[src/rtl/conv_weight_stream_tx_3x3_if.sv]
// Bundle for the weight transmitter: control pulses, the weight-memory
// read port and the outgoing weight stream.
// master = the transmitter, slave = its environment (controller, memory, consumer).
interface conv_weight_stream_tx_3x3_if #(
  parameter int DATA_WIDTH = 32,
  parameter int ADDR_WIDTH = 17
);
  logic                  start;
  logic                  next_group;
  logic                  hold;
  logic                  mem_rd_en;
  logic [ADDR_WIDTH-1:0] mem_addr;
  logic [DATA_WIDTH-1:0] mem_rd_data;
  logic                  valid_weight_out;
  logic [DATA_WIDTH-1:0] weight_out;
  logic                  group_last;
  logic                  busy;
  logic                  done;
  logic [DATA_WIDTH-1:0] checksum_out;

  modport master (
    input  start, next_group, hold, mem_rd_data,
    output mem_rd_en, mem_addr, valid_weight_out, weight_out,
           group_last, busy, done, checksum_out
  );

  modport slave (
    output start, next_group, hold, mem_rd_data,
    input  mem_rd_en, mem_addr, valid_weight_out, weight_out,
           group_last, busy, done, checksum_out
  );
endinterface

[src/rtl/conv_weight_stream_tx_3x3.sv]
// Weight transmitter for 3x3 conv layers: reads kernel weights from a
// 1-cycle-latency memory and streams them one output-channel group at a time.
// Optional macro WEIGHT_STREAM_CHECKSUM_EN adds a per-group wrapping checksum;
// without it checksum_out is tied to 0.
//
// state     | meaning
// IDLE      | waiting for start
// STREAM    | issuing reads for the current group (paused while hold is high)
// WAIT_NEXT | group fully issued, waiting for next_group
module conv_weight_stream_tx_3x3 #(
  parameter int DATA_WIDTH      = 32,
  parameter int CHANNEL_NUM_IN  = 64,
  parameter int CHANNEL_NUM_OUT = 128,
  parameter int KERNEL          = 3,
  parameter int ADDR_WIDTH      = 17
) (
  input  logic clk,
  input  logic reset,
  conv_weight_stream_tx_3x3_if.master bus
);
  localparam int G     = CHANNEL_NUM_IN * KERNEL * KERNEL;
  localparam int CNT_W = (G > 1) ? $clog2(G) : 1;
  localparam int OC_W  = (CHANNEL_NUM_OUT > 1) ? $clog2(CHANNEL_NUM_OUT) : 1;

  typedef enum logic [1:0] {IDLE, STREAM, WAIT_NEXT} state_t;

  state_t                state, state_nxt;
  logic [ADDR_WIDTH-1:0] rd_ptr, last_addr;
  logic [CNT_W-1:0]      rd_cnt;
  logic [OC_W-1:0]       oc;
  logic                  busy_q;
  logic                  issue, grp_end, layer_end, start_ok;
  logic                  v1, gl1, dn1;
  logic                  valid_q, gl_q, done_q;
  logic [DATA_WIDTH-1:0] weight_q;

  // State register.
  always_ff @(posedge clk) begin
    if (reset) state <= IDLE;
    else       state <= state_nxt;
  end

  // Next-state logic.
  always_comb begin
    state_nxt = state;
    case (state)
      IDLE:      if (start_ok) state_nxt = STREAM;
      STREAM:    if (grp_end)  state_nxt = layer_end ? IDLE : WAIT_NEXT;
      WAIT_NEXT: if (bus.next_group) state_nxt = STREAM;
      default:   state_nxt = IDLE;
    endcase
  end

  // FSM decode: read issue, group/layer end, start acceptance (blocked while
  // busy or while earlier reads are still in the pipeline).
  always_comb begin
    issue     = (state == STREAM) && !bus.hold;
    grp_end   = issue && (rd_cnt == CNT_W'(G - 1));
    layer_end = grp_end && (oc == OC_W'(CHANNEL_NUM_OUT - 1));
    start_ok  = (state == IDLE) && bus.start && !busy_q && !v1 && !valid_q;
  end

  // Address, in-group count, group index and busy flag.
  always_ff @(posedge clk) begin
    if (reset) begin
      rd_ptr    <= '0;
      last_addr <= '0;
      rd_cnt    <= '0;
      oc        <= '0;
      busy_q    <= 1'b0;
    end else begin
      if (start_ok) begin
        rd_ptr <= '0;
        rd_cnt <= '0;
        oc     <= '0;
        busy_q <= 1'b1;
      end else if (done_q) begin
        busy_q <= 1'b0;
      end
      if (issue) begin
        rd_ptr    <= rd_ptr + ADDR_WIDTH'(1);
        last_addr <= rd_ptr;
        rd_cnt    <= grp_end ? '0 : rd_cnt + CNT_W'(1);
      end
      if ((state == WAIT_NEXT) && bus.next_group) oc <= oc + OC_W'(1);
    end
  end

  // Two-stage output pipeline aligning flags with the registered read data.
  always_ff @(posedge clk) begin
    if (reset) begin
      v1       <= 1'b0;
      gl1      <= 1'b0;
      dn1      <= 1'b0;
      valid_q  <= 1'b0;
      gl_q     <= 1'b0;
      done_q   <= 1'b0;
      weight_q <= '0;
    end else begin
      v1      <= issue;
      gl1     <= grp_end;
      dn1     <= layer_end;
      valid_q <= v1;
      gl_q    <= gl1;
      done_q  <= dn1;
      if (v1) weight_q <= bus.mem_rd_data;
    end
  end

`ifdef WEIGHT_STREAM_CHECKSUM_EN
  logic [DATA_WIDTH-1:0] acc, csum_q;

  // Per-group wrapping sum; published the cycle after group_last.
  always_ff @(posedge clk) begin
    if (reset) begin
      acc    <= '0;
      csum_q <= '0;
    end else if (start_ok) begin
      acc <= '0;
    end else if (valid_q) begin
      if (gl_q) begin
        csum_q <= acc + weight_q;
        acc    <= '0;
      end else begin
        acc <= acc + weight_q;
      end
    end
  end

  assign bus.checksum_out = csum_q;
`else
  assign bus.checksum_out = '0;
`endif

  assign bus.mem_rd_en        = issue;
  assign bus.mem_addr         = issue ? rd_ptr : last_addr;
  assign bus.valid_weight_out = valid_q;
  assign bus.weight_out       = weight_q;
  assign bus.group_last       = gl_q;
  assign bus.done             = done_q;
  assign bus.busy             = busy_q;
endmodule

[src/flat_wrapper.sv]
// flat-port wrapper written by rule: the top's interface ports become plain ports
module conv_weight_stream_tx_3x3_flat 
#(
  parameter int DATA_WIDTH      = 32,
  parameter int CHANNEL_NUM_IN  = 64,
  parameter int CHANNEL_NUM_OUT = 128,
  parameter int KERNEL          = 3,
  parameter int ADDR_WIDTH      = 17
)
  (clk, reset, bus_start, bus_next_group, bus_hold, bus_mem_rd_data, bus_mem_rd_en, bus_mem_addr, bus_valid_weight_out, bus_weight_out, bus_group_last, bus_busy, bus_done, bus_checksum_out);
  conv_weight_stream_tx_3x3_if #(.DATA_WIDTH(DATA_WIDTH), .ADDR_WIDTH(ADDR_WIDTH)) bus_i ();
  input  logic clk;
  input  logic reset;
  input wire logic [$bits(bus_i.start)-1:0] bus_start;
  input wire logic [$bits(bus_i.next_group)-1:0] bus_next_group;
  input wire logic [$bits(bus_i.hold)-1:0] bus_hold;
  input wire logic [$bits(bus_i.mem_rd_data)-1:0] bus_mem_rd_data;
  output wire logic [$bits(bus_i.mem_rd_en)-1:0] bus_mem_rd_en;
  output wire logic [$bits(bus_i.mem_addr)-1:0] bus_mem_addr;
  output wire logic [$bits(bus_i.valid_weight_out)-1:0] bus_valid_weight_out;
  output wire logic [$bits(bus_i.weight_out)-1:0] bus_weight_out;
  output wire logic [$bits(bus_i.group_last)-1:0] bus_group_last;
  output wire logic [$bits(bus_i.busy)-1:0] bus_busy;
  output wire logic [$bits(bus_i.done)-1:0] bus_done;
  output wire logic [$bits(bus_i.checksum_out)-1:0] bus_checksum_out;
  assign bus_i.start = bus_start;
  assign bus_i.next_group = bus_next_group;
  assign bus_i.hold = bus_hold;
  assign bus_i.mem_rd_data = bus_mem_rd_data;
  assign bus_mem_rd_en = bus_i.mem_rd_en;
  assign bus_mem_addr = bus_i.mem_addr;
  assign bus_valid_weight_out = bus_i.valid_weight_out;
  assign bus_weight_out = bus_i.weight_out;
  assign bus_group_last = bus_i.group_last;
  assign bus_busy = bus_i.busy;
  assign bus_done = bus_i.done;
  assign bus_checksum_out = bus_i.checksum_out;
  conv_weight_stream_tx_3x3 #(.DATA_WIDTH(DATA_WIDTH), .CHANNEL_NUM_IN(CHANNEL_NUM_IN), .CHANNEL_NUM_OUT(CHANNEL_NUM_OUT), .KERNEL(KERNEL), .ADDR_WIDTH(ADDR_WIDTH)) u_core (.clk(clk), .reset(reset), .bus(bus_i));
endmodule
[config.mk]
export PLATFORM = asap7
export DESIGN_NAME = conv_weight_stream_tx_3x3_flat
export DESIGN_NICKNAME = d
export VERILOG_FILES = /design/src/rtl/conv_weight_stream_tx_3x3_if.sv /design/src/rtl/conv_weight_stream_tx_3x3.sv /design/src/flat_wrapper.sv
export SDC_FILE = /design/constraint.sdc
export NUM_CORES = 1
export LEC_CHECK = 0
export BUFFER_PORTS_ARGS = -buffer_cell BUFx2_ASAP7_75t_R
export CAP_MARGIN = 20
export CORE_AREA = 1 1 12.6 12.8
export CORNER = BC
export CTS_BUF_LIST = BUFx8_ASAP7_75t_R
export DETAILED_ROUTE_END_ITERATION = 12
export DIE_AREA = 0 0 13.6 13.8
export GPL_TIMING_DRIVEN = 0
export PLACE_DENSITY_LB_ADDON = 0.2
export SETUP_SLACK_MARGIN = 2.0
export SYNTH_ARGS = -nofsm -noshare
export SYNTH_HDL_FRONTEND = slang
export SYNTH_SLANG_ARGS = --single-unit
[constraint.sdc]
# times in ps, capacitances in fF
create_clock -name clk -period 210 [get_ports clk]
set_clock_uncertainty 20 [all_clocks]
set_input_delay 42 -clock clk [delete_from_list [all_inputs] [get_ports clk]]
set_output_delay 42 -clock clk [all_outputs]
set_load 0.5 [all_outputs]
=== Yosys cells after proc, flatten, opt, wreduce, memory -nomap -nowiden ===
Cells that the tools add are included.

* Register bits after elaboration: 92
* Input bits: 37

* Add/subtract/negate cells: 3
* Equal/unequal tests: 7
* Multiplexer cells: 15
* Reductions and logical operators: 17

{| class="wikitable"
|+ Operator list
! operator !! count
|-
| 2-to-1 mux 17 bit || 3
|-
| 2-to-1 mux 10 bit || 3
|-
| adder 17 x 1 -> 17 bit, second input constant || 1
|-
| 2-to-1 mux 7 bit || 2
|-
| adder 10 x 1 -> 10 bit, second input constant || 1
|-
| == test 10 bit, second input constant || 1
|-
| logical AND 1 bit || 8
|-
| 2-to-1 mux 2 bit || 4
|-
| adder 7 x 1 -> 7 bit, second input constant || 1
|-
| == test 7 bit, second input constant || 1
|-
| one-hot mux 2 bit (3 select lines) || 1
|-
| nonzero test 2 bit || 3
|-
| logical NOT 1 bit || 4
|-
| != test 2 x 1 -> 1 bit, second input constant || 2
|-
| AND reduction 3 bit || 1
|-
| == test 2 x 1 -> 1 bit, second input constant || 1
|-
| == test 2 bit, second input constant || 1
|-
| logical NOT 2 bit || 1
|-
| 2-to-1 mux 1 bit || 2
|-
| != test 2 bit, second input constant || 1
|}

=== Logic depth before layout (Yosys ltp) ===
Gate-level depths: netlist of run 1.

* Depth in word-level cells: 7
* Mapped depth: 6

=== Worst setup path after synthesis of run 1 ===
OpenSTA, ideal clock, no wires.

* Path kind: register -> register
* Start point: reg u_core.state[1]
* End point: reg u_core.rd_ptr[9]
* Setup time: 15.2 ps
* Data arrival time: 159.8 ps
* Data required time: 174.8 ps
* Path slack: 15.0 ps
* Cell stages (with the launch flop): 7
* Path buffers: 2
* Clock period less this slack: 195.0 ps
* Cells stage by stage: DFFHQNx1 > INVx3 > OR3x1 > BUFx3 > BUFx6f > OR5x1 > OAI21x1

* Word-level cells in the longest chain between the ends: 6

{| class="wikitable"
|+ RTL lines
! element !! line !! RTL
|-
| start, declared || conv_weight_stream_tx_3x3.sv:27 || <nowiki>state_t state, state_nxt;</nowiki>
|-
| start signal, assigned || conv_weight_stream_tx_3x3.sv:40 || <nowiki>else state <= state_nxt;</nowiki>
|-
| logical NOT 2 bit || conv_weight_stream_tx_3x3.sv:60 || <nowiki>start_ok = (state == IDLE) && bus.start && !busy_q && !v1 && !valid_q;</nowiki>
|-
| logical AND 1 bit (4 in series) || conv_weight_stream_tx_3x3.sv:60 ||
|-
| nonzero test 2 bit (no line) || n/a ||
|-
| end signal, assigned || conv_weight_stream_tx_3x3.sv:81 || <nowiki>rd_ptr <= rd_ptr + ADDR_WIDTH'(1);</nowiki>
|-
| end, declared || conv_weight_stream_tx_3x3.sv:28 || <nowiki>logic [ADDR_WIDTH-1:0] rd_ptr, last_addr;</nowiki>
|}

Parallel ways exist; a longest one is shown, timed or not.
A chain may end at the register's enable or synchronous reset.

=== Worst setup path in the final report of run 1 ===
* Start point: reg u_core.state[1]
* End point: out bus_mem_addr[12]

* Word-level cells in the longest chain between the ends: 3

{| class="wikitable"
|+ RTL lines
! element !! line !! RTL
|-
| == test 2 x 1 -> 1 bit || conv_weight_stream_tx_3x3.sv:57 || <nowiki>issue = (state == STREAM) && !bus.hold;</nowiki>
|-
| logical AND 1 bit || conv_weight_stream_tx_3x3.sv:57 ||
|-
| 2-to-1 mux 17 bit || conv_weight_stream_tx_3x3.sv:136 || <nowiki>assign bus.mem_addr = issue ? rd_ptr : last_addr;</nowiki>
|-
| end, declared || flat_wrapper.sv:19 || <nowiki>output wire logic [$bits(bus_i.mem_addr)-1:0] bus_mem_addr;</nowiki>
|}

No other way between the ends.

==> key figures, run 1 <==
Floorplanning
  • Die width: around 14 microns
  • Die Span Y: 13.80 microns
  • Die ar.: ~190 sq um
  • Initial Util: 49.01%
  • # IOs: between 100 and 150
  • CORE AREA: about 130 sq um
  • Standard-cell rows: 43

Pwr
  • Power Dens Cells: approximately 17000 nW/um^2
  • Leakage power: 0.05346 uW
  • Peak supply drop: between 0.005 and 0.006 V
  • Total power: about 1400 uW

Synth
  • Distinct cells, synth: 34
  • Count leader, synth: DFFHQNx1
  • Main area contributors after synthesis: DFFHQNx1 (41%), OA211x2 (6.9%), BUFx2 (6.5%), NAND2x1 (4.7%), INVx1 (4.3%)
  • Yosys top cell by area: DFFHQNx1
  • Post-synth top cells: DFFHQNx1 (92), INVx1 (65), BUFx2 (59)
  • Most used DFF post-synth: DFFHQNx1
  • Cell count after synthesis: 520
  • Asr flop ratio synth: 0%
  • Mean Syn Cell Area: between 0.1 and 0.15 sq um
  • Post-Syn Area: 65.76 sq um
  • Top cell type's share of synthesized area: between 40 and 50%
  • Register area share after synthesis: around two fifths
  • Yosys reg bits: 92
  • Synth warn: 1

Global routing
  • First-pass GRT wire length: 2.274 mm
  • Total GRT Usage: under 10%
  • Largest net degree at the start of global routing: 17
  • Congestion Overflow GR: 0
  • Vias in the first global route: about 4700

Outcome
  • Status: finished with violations
  • Violated checks: setup timing

Detailed routing
  • Drt first pass iters: 4
  • Final antenna-violating net count: 0
  • DRC Markers: 0
  • M4 WL: 162 microns
  • Via density: 6.632
  • Routed WL per cell: around 1.9 microns
  • M2 WL: about 570 microns
  • Routed M3 length: just under 700 microns
  • Routed wire length: 1.464 mm
  • DRT iter0 DRCs: about 110
  • Vias: ~5200

Timing
  • RSZ-0062 raised after global routing: true
  • Slew HR: between 80% and 90%
  • Max-slew violation count: 0
  • Setup violators final: 30
  • Slew @ Worst Pin: a little over 50 ps
  • Final worst path period need: ~250 ps
  • FMAX: 4.051 GHz
  • Final Hold Vio Count: 0
  • Worst setup margin: -36.86 ps
  • Final worst path period share: 117.6%

Final layout
  • FF/Latch Area: around 27 sq um
  • Layout fillers: approximately 720
  • Share of cells above drive strength 1: 46.23%
  • Multi-input logic area: approximately 30 sq um
  • Fin cells: around 790
  • Area Overhead vs Synth: 26.45%
  • Final nets: 735
  • Diodes inserted: 0

CTS
  • Clock buffer depth: 2
  • Num CTS Buffers: 9
  • CTS clk-pin slew, worst paths: approximately 14 ps
  • Clk root buf: BUFx8
  • CTS tree: built
  • Clock Sinks: 92
  • Clock Latency Late Sink: approximately 43 ps
  • CTS H-tree depth: 3

Placed design
  • Detailed Place HPWL: 1.018 mm
  • Gp weighted congestion: between 0.5 and 0.6
  • Placed Instances: 727
  • I/O Buffers: 90

Flow run
  • Max-Cap Viols: 0

Setup path
  • Crit Path Category: register to primary output
  • Crit start category: register
  • R2R depth: 9
  • CP Capture Type: primary output
  • Req. time, crit path: between 100 and 150 ps
  • Critical-path maximum fanout: 7
  • CP arrival: around 180 ps

Hold path
  • Hold path depth: 3
  • Worst hold path class: primary input to register
## per-stage QoR
stage,area (sq um),setup slack [ps],utilization (%),setup TNS [ps],hold slack (ps)
2_1_floorplan,67.11,15.00,-,0,12.84
3_3_place_gp,76.18,-18.24,56.78,-225.2,13.08
3_5_place_dp,76.18,-18.15,56.78,-236.6,13.36
4_1_cts,82.68,-37.52,61.63,-675.6,8.920
5_1_grt,83.15,-44.30,61.98,-917.1,7.883
6_report,83.15,-36.86,61.98,-736.7,10.19
## kinds of logic (layout without fill, tap and decap cells)
family | count (synthesis) | count (layout) | share of synthesized area [%]
and+or+nand+nor | 167 | 167 | 23.57
buffers and inverters | 133 | 285 | 12.44
AOI/OAI and AO/OA | 127 | 127 | 23.13
DFF | 92 | 92 | 40.80
other | 1 | 32 | 0.06652
## layout make-up
cell class	instances	area share [%]
tie	32	1.683
tap	86	3.016
sequential	92	32.30
timing repair buffer	136	12.68
buffer	67	7.172
inverter	66	3.507
clock buffer	9	1.894
clock inverter	7	0.7540
multi-input combinational	294	37.00
## per-layer routing
metal | track usage, % | vias to the layer above | part of all wire (%)
M1 | - | 2077 | -
M2 | 22.34 | 2693 | 39
M3 | 17.34 | 379 | 46
M4 | 3.214 | 84 | 11
M5 | 3.423 | 0 | 4.3
M6 | 0 | 0 | 0
M7 | 0 | - | 0
## layout by cell type, fill, tap and decap left out, types with 4 or more instances in the layout
cell,count
BUFx2,158
DFFHQNx1,90
INVx1,65
OA211x2,39
NAND2x1,35
TIELOx1,32
BUFx3,29
AND2x2,29
AND3x1,26
AOI21x1,24
OA21x2,19
NOR2x1,17
AO21x1,15
OR3x1,14
OR4x1,11
BUFx6f,10
AND5x1,10
BUFx8,9
AOI211x1,8
OR5x1,7
OAI21x1,7
AND4x1,6
OR2x2,6
INVx3,4
BUFx4f,4
## worst max-delay path, cell delays in order, from the launching register on
cell and delay, ps:
DFFHQNx2 52, INVx3 7, OR3x1 24, BUFx6f 18, BUFx12f 15, AOI21x1 11, BUFx3 14
## registers in the layout, summed over array words and instances (netlist names), 2 cells and up
| name | count |
|---|---|
| u_core.bus.weight_out | 32 |
| u_core.oc | 7 |
| u_core.rd_ptr | 17 |
| u_core.last_addr | 17 |
| u_core.state | 2 |
| u_core.rd_cnt | 10 |
## timing repair
action,in CTS,in global routing
gates cloned,2,1
setup buffers,8,3
endpoints found under the hold margin,32,0
pin swaps,4,9
gates resized for setup,42,5
setup endpoints to repair,18,34
hold buffers,32,0
## power breakdown
group          total (uW)  switching, uW  internal, uW
clock network         474            257           216
registers             708           14.8           693
logic                 251            111           141
total                1430            383          1050
## path summary, 6_finish.rpt
path,from,endpoint,slack (ps)
worst max-delay path,u_core.state[1],bus_mem_addr[12],-37
worst min-delay path,bus_mem_rd_data[8],u_core.bus.weight_out[8],10
worst max register to register,u_core.state[1],u_core.rd_ptr[4],-16
worst min register to register,u_core.dn1,u_core.bus.done,11
Note: power is estimated with default switching activity, not from simulation.
==> run 2: changes to the inputs <==
- CTS_BUF_LIST: BUFx8_ASAP7_75t_R -> BUFx4_ASAP7_75t_R BUFx8_ASAP7_75t_R
==> run 2 against run 1 <==
  * The flow still finishes with violations (setup timing)
  * Worst setup slack worse by 9.1 ps
  * Clock-buffer cell count unchanged
  * Sequential power shrank 0.7%
  * Register-to-register slack barely moved
  * First-iteration DRC count rose by 3.6%
  * Sequential cell count is the same
  * Highest routed layer unchanged
  * Core utilization grew 0.41 points
  * Design area rose by 0.67%
  * Via count up 1.3%
==> key figures, run 2 (same netlist as run 1, synthesis figures left out) <==
Setup path
  • CP arrival: 194 ps (was 185 ps)
  • R2r startpoint: u_core.state[1] (unchanged)
  • Crit path from: u_core.state[0] (was u_core.state[1])
  • Req. time, crit path: 148 ps (about the same)
  • CP Capture Type: primary output (unchanged)
  • Crit start category: register (unchanged)
  • Crit Path Category: register to primary output (unchanged)
  • Critical-path maximum fanout: 10 (was 7)

Detailed routing
  • Routed WL per cell: 1.871 microns (was 1.856 microns)
  • Vias: 5303 (was 5233)
  • M2 WL: 583 microns (was 565 microns)
  • Drt first pass iters: 4 (unchanged)
  • Final antenna-violating net count: 0 (unchanged)
  • M4 WL: 161 microns (was 162 microns)
  • DRT iter0 DRCs: 115 (was 111)
  • DRC Markers: 0 (unchanged)
  • Routed M3 length: 705 microns (was 673 microns)
  • Via density: 6.588 (was 6.632)
  • Routed wire length: 1.506 mm (was 1.464 mm)

Timing
  • RSZ-0062 raised after global routing: true (unchanged)
  • Slew @ Worst Pin: 51.90 ps (was 51.77 ps)
  • TNS Setup: -909.4 ps (was -736.7 ps)
  • Max-slew violation count: 0 (unchanged)
  • Final worst path period need: 256.0 ps (was 246.9 ps)
  • Final worst path period share: 121.9% (was 117.6%)
  • Slew HR: 83.78% (was 83.82%)
  • Worst setup margin: -46.00 ps (was -36.86 ps)
  • WHS: 2.252 ps (was 10.19 ps)
  • FMAX: 3.906 GHz (was 4.051 GHz)
  • Setup violators final: 31 (was 30)
  • Final Hold Vio Count: 0 (unchanged)

Placed design
  • Detailed Place HPWL: 1.018 mm (unchanged)
  • Gp weighted congestion: 0.5797 (unchanged)
  • Placed Instances: 727 (unchanged)
  • I/O Buffers: 90 (unchanged)
  • Place WS: -18.15 ps (unchanged)

Final layout
  • Layout fillers: 697 (was 716)
  • Area Overhead vs Synth: 27.29% (was 26.45%)
  • FF/Latch Area: 26.86 sq um (unchanged)
  • Commonest non-fill, non-tap cells in the layout: BUFx2 (173), DFFHQNx1 (90), INVx1 (65), OA211x2 (39), NAND2x1 (35) (was BUFx2 (158), DFFHQNx1 (90), INVx1 (65), OA211x2 (39), NAND2x1 (35))
  • Final nets: 751 (was 735)
  • Diodes inserted: 0 (unchanged)
  • Most common cell after layout, fill and taps aside: BUFx2 (unchanged)
  • Share of cells above drive strength 1: 47.43% (was 46.23%)
  • Fin cells: 805 (was 789)
  • Max FFs per register: 32 (unchanged)
  • Layout Utilization: 62.39% (was 61.98%)
  • Multi-input logic area: 30.76 sq um (unchanged)

Global routing
  • Vias in the first global route: 4773 (was 4720)
  • Largest net degree at the start of global routing: 17 (unchanged)
  • Congestion Overflow GR: 0 (unchanged)
  • First-pass GRT wire length: 2.290 mm (was 2.274 mm)
  • Total GRT Usage: 9.484% (was 9.401%)

Floorplanning
  • Die width: 13.60 microns (unchanged)
  • Die ar.: 187.7 sq um (unchanged)
  • Die Span Y: 13.80 microns (unchanged)
  • Initial Util: 49.01% (unchanged)
  • # IOs: 123 (unchanged)
  • Standard-cell rows: 43 (unchanged)
  • CORE AREA: 134.2 sq um (unchanged)

CTS
  • Clock buffer depth: 2 (unchanged)
  • Clk root buf: BUFx4 (was BUFx8)
  • Clock Latency Late Sink: 51 ps (was 43 ps)
  • CTS clk-pin slew, worst paths: 23 ps (was 14 ps)
  • CTS H-tree depth: 3 (unchanged)
  • Num CTS Buffers: 9 (unchanged)
  • CTS tree: built (unchanged)
  • Clock Sinks: 92 (unchanged)

Pwr
  • Leakage power: 0.05362 uW (was 0.05346 uW)
  • Peak supply drop: 0.004540 V (was 0.005686 V)
  • Power Dens Cells: 16000 nW/um^2 (was 17230 nW/um^2)

Outcome
  • Violated checks: setup timing (unchanged)
  • Status: finished with violations (unchanged)

Hold path
  • Hold_sp: bus_mem_rd_data[19] (was bus_mem_rd_data[8])
  • Worst hold path class: primary input to register (unchanged)

Flow run
  • Max-Cap Viols: 0 (unchanged)
## run 2: path summary, 6_finish.rpt
path / endpoint / slack [ps] / cells after the start
worst min register to register: u_core.bus.done / 10 / 1
worst max register to register: u_core.rd_ptr[4] / -16 / 9
worst max-delay path: bus_mem_addr[13] / -46 / 5
worst min-delay path: u_core.bus.weight_out[19] / 2 / 3
## run 2: repair_timing
action,in CTS,in global routing
pin swaps,4,5
gates resized for setup,41,5
hold endpoints to repair,32,12
hold buffers,36,12
gates cloned,1,1
setup buffers,8,4
endpoints found under the setup margin,18,34
## run 2: area by class of cell
| cell class | instances | share of cell area (%) |
|---|---|---|
| flip-flops and latches | 92 | 32.09 |
| tie cells | 32 | 1.672 |
| repair buffers | 152 | 14.07 |
| clock inverters | 7 | 0.7490 |
| plain buffers | 67 | 7.089 |
| well taps | 86 | 2.996 |
| clock buffers | 9 | 1.097 |
| inverters | 66 | 3.484 |
| multi-input cells | 294 | 36.75 |
## run 2: where the power goes
group,switching [uW],internal (uW),leakage (uW)
Combinational,113,146,0.0373
Clock,251,126,0.00116
Sequential,14.8,688,0.0152
Total,379,960,0.0536
## run 2: through the flow
step / total power (uW) / cell area, sq um
CTS: 1332 / 82.22
floorplan: 879.3 / 67.11
global placement: 940.7 / 76.18
finish: 1340 / 83.70
global route: 1374 / 83.70
detailed placement: 942.1 / 76.18
## run 2: worst max-delay path: stages (launching register included)
cell,delay (ps)
DFFHQNx2,53
NOR2x2,19
BUFx3,24
AND3x1,21
AOI21x1,9
BUFx3,14
## run 2: metal layers
metal / up-vias / part of all wire [%] / global-route usage [%]
M2: 2752 / 39 / 22.15
M5: 0 / 3.8 / 3.489
M7: - / 0 / 0
M6: 0 / 0 / 0
M1: 2109 / - / -
M3: 367 / 47 / 17.81
M4: 75 / 11 / 3.214
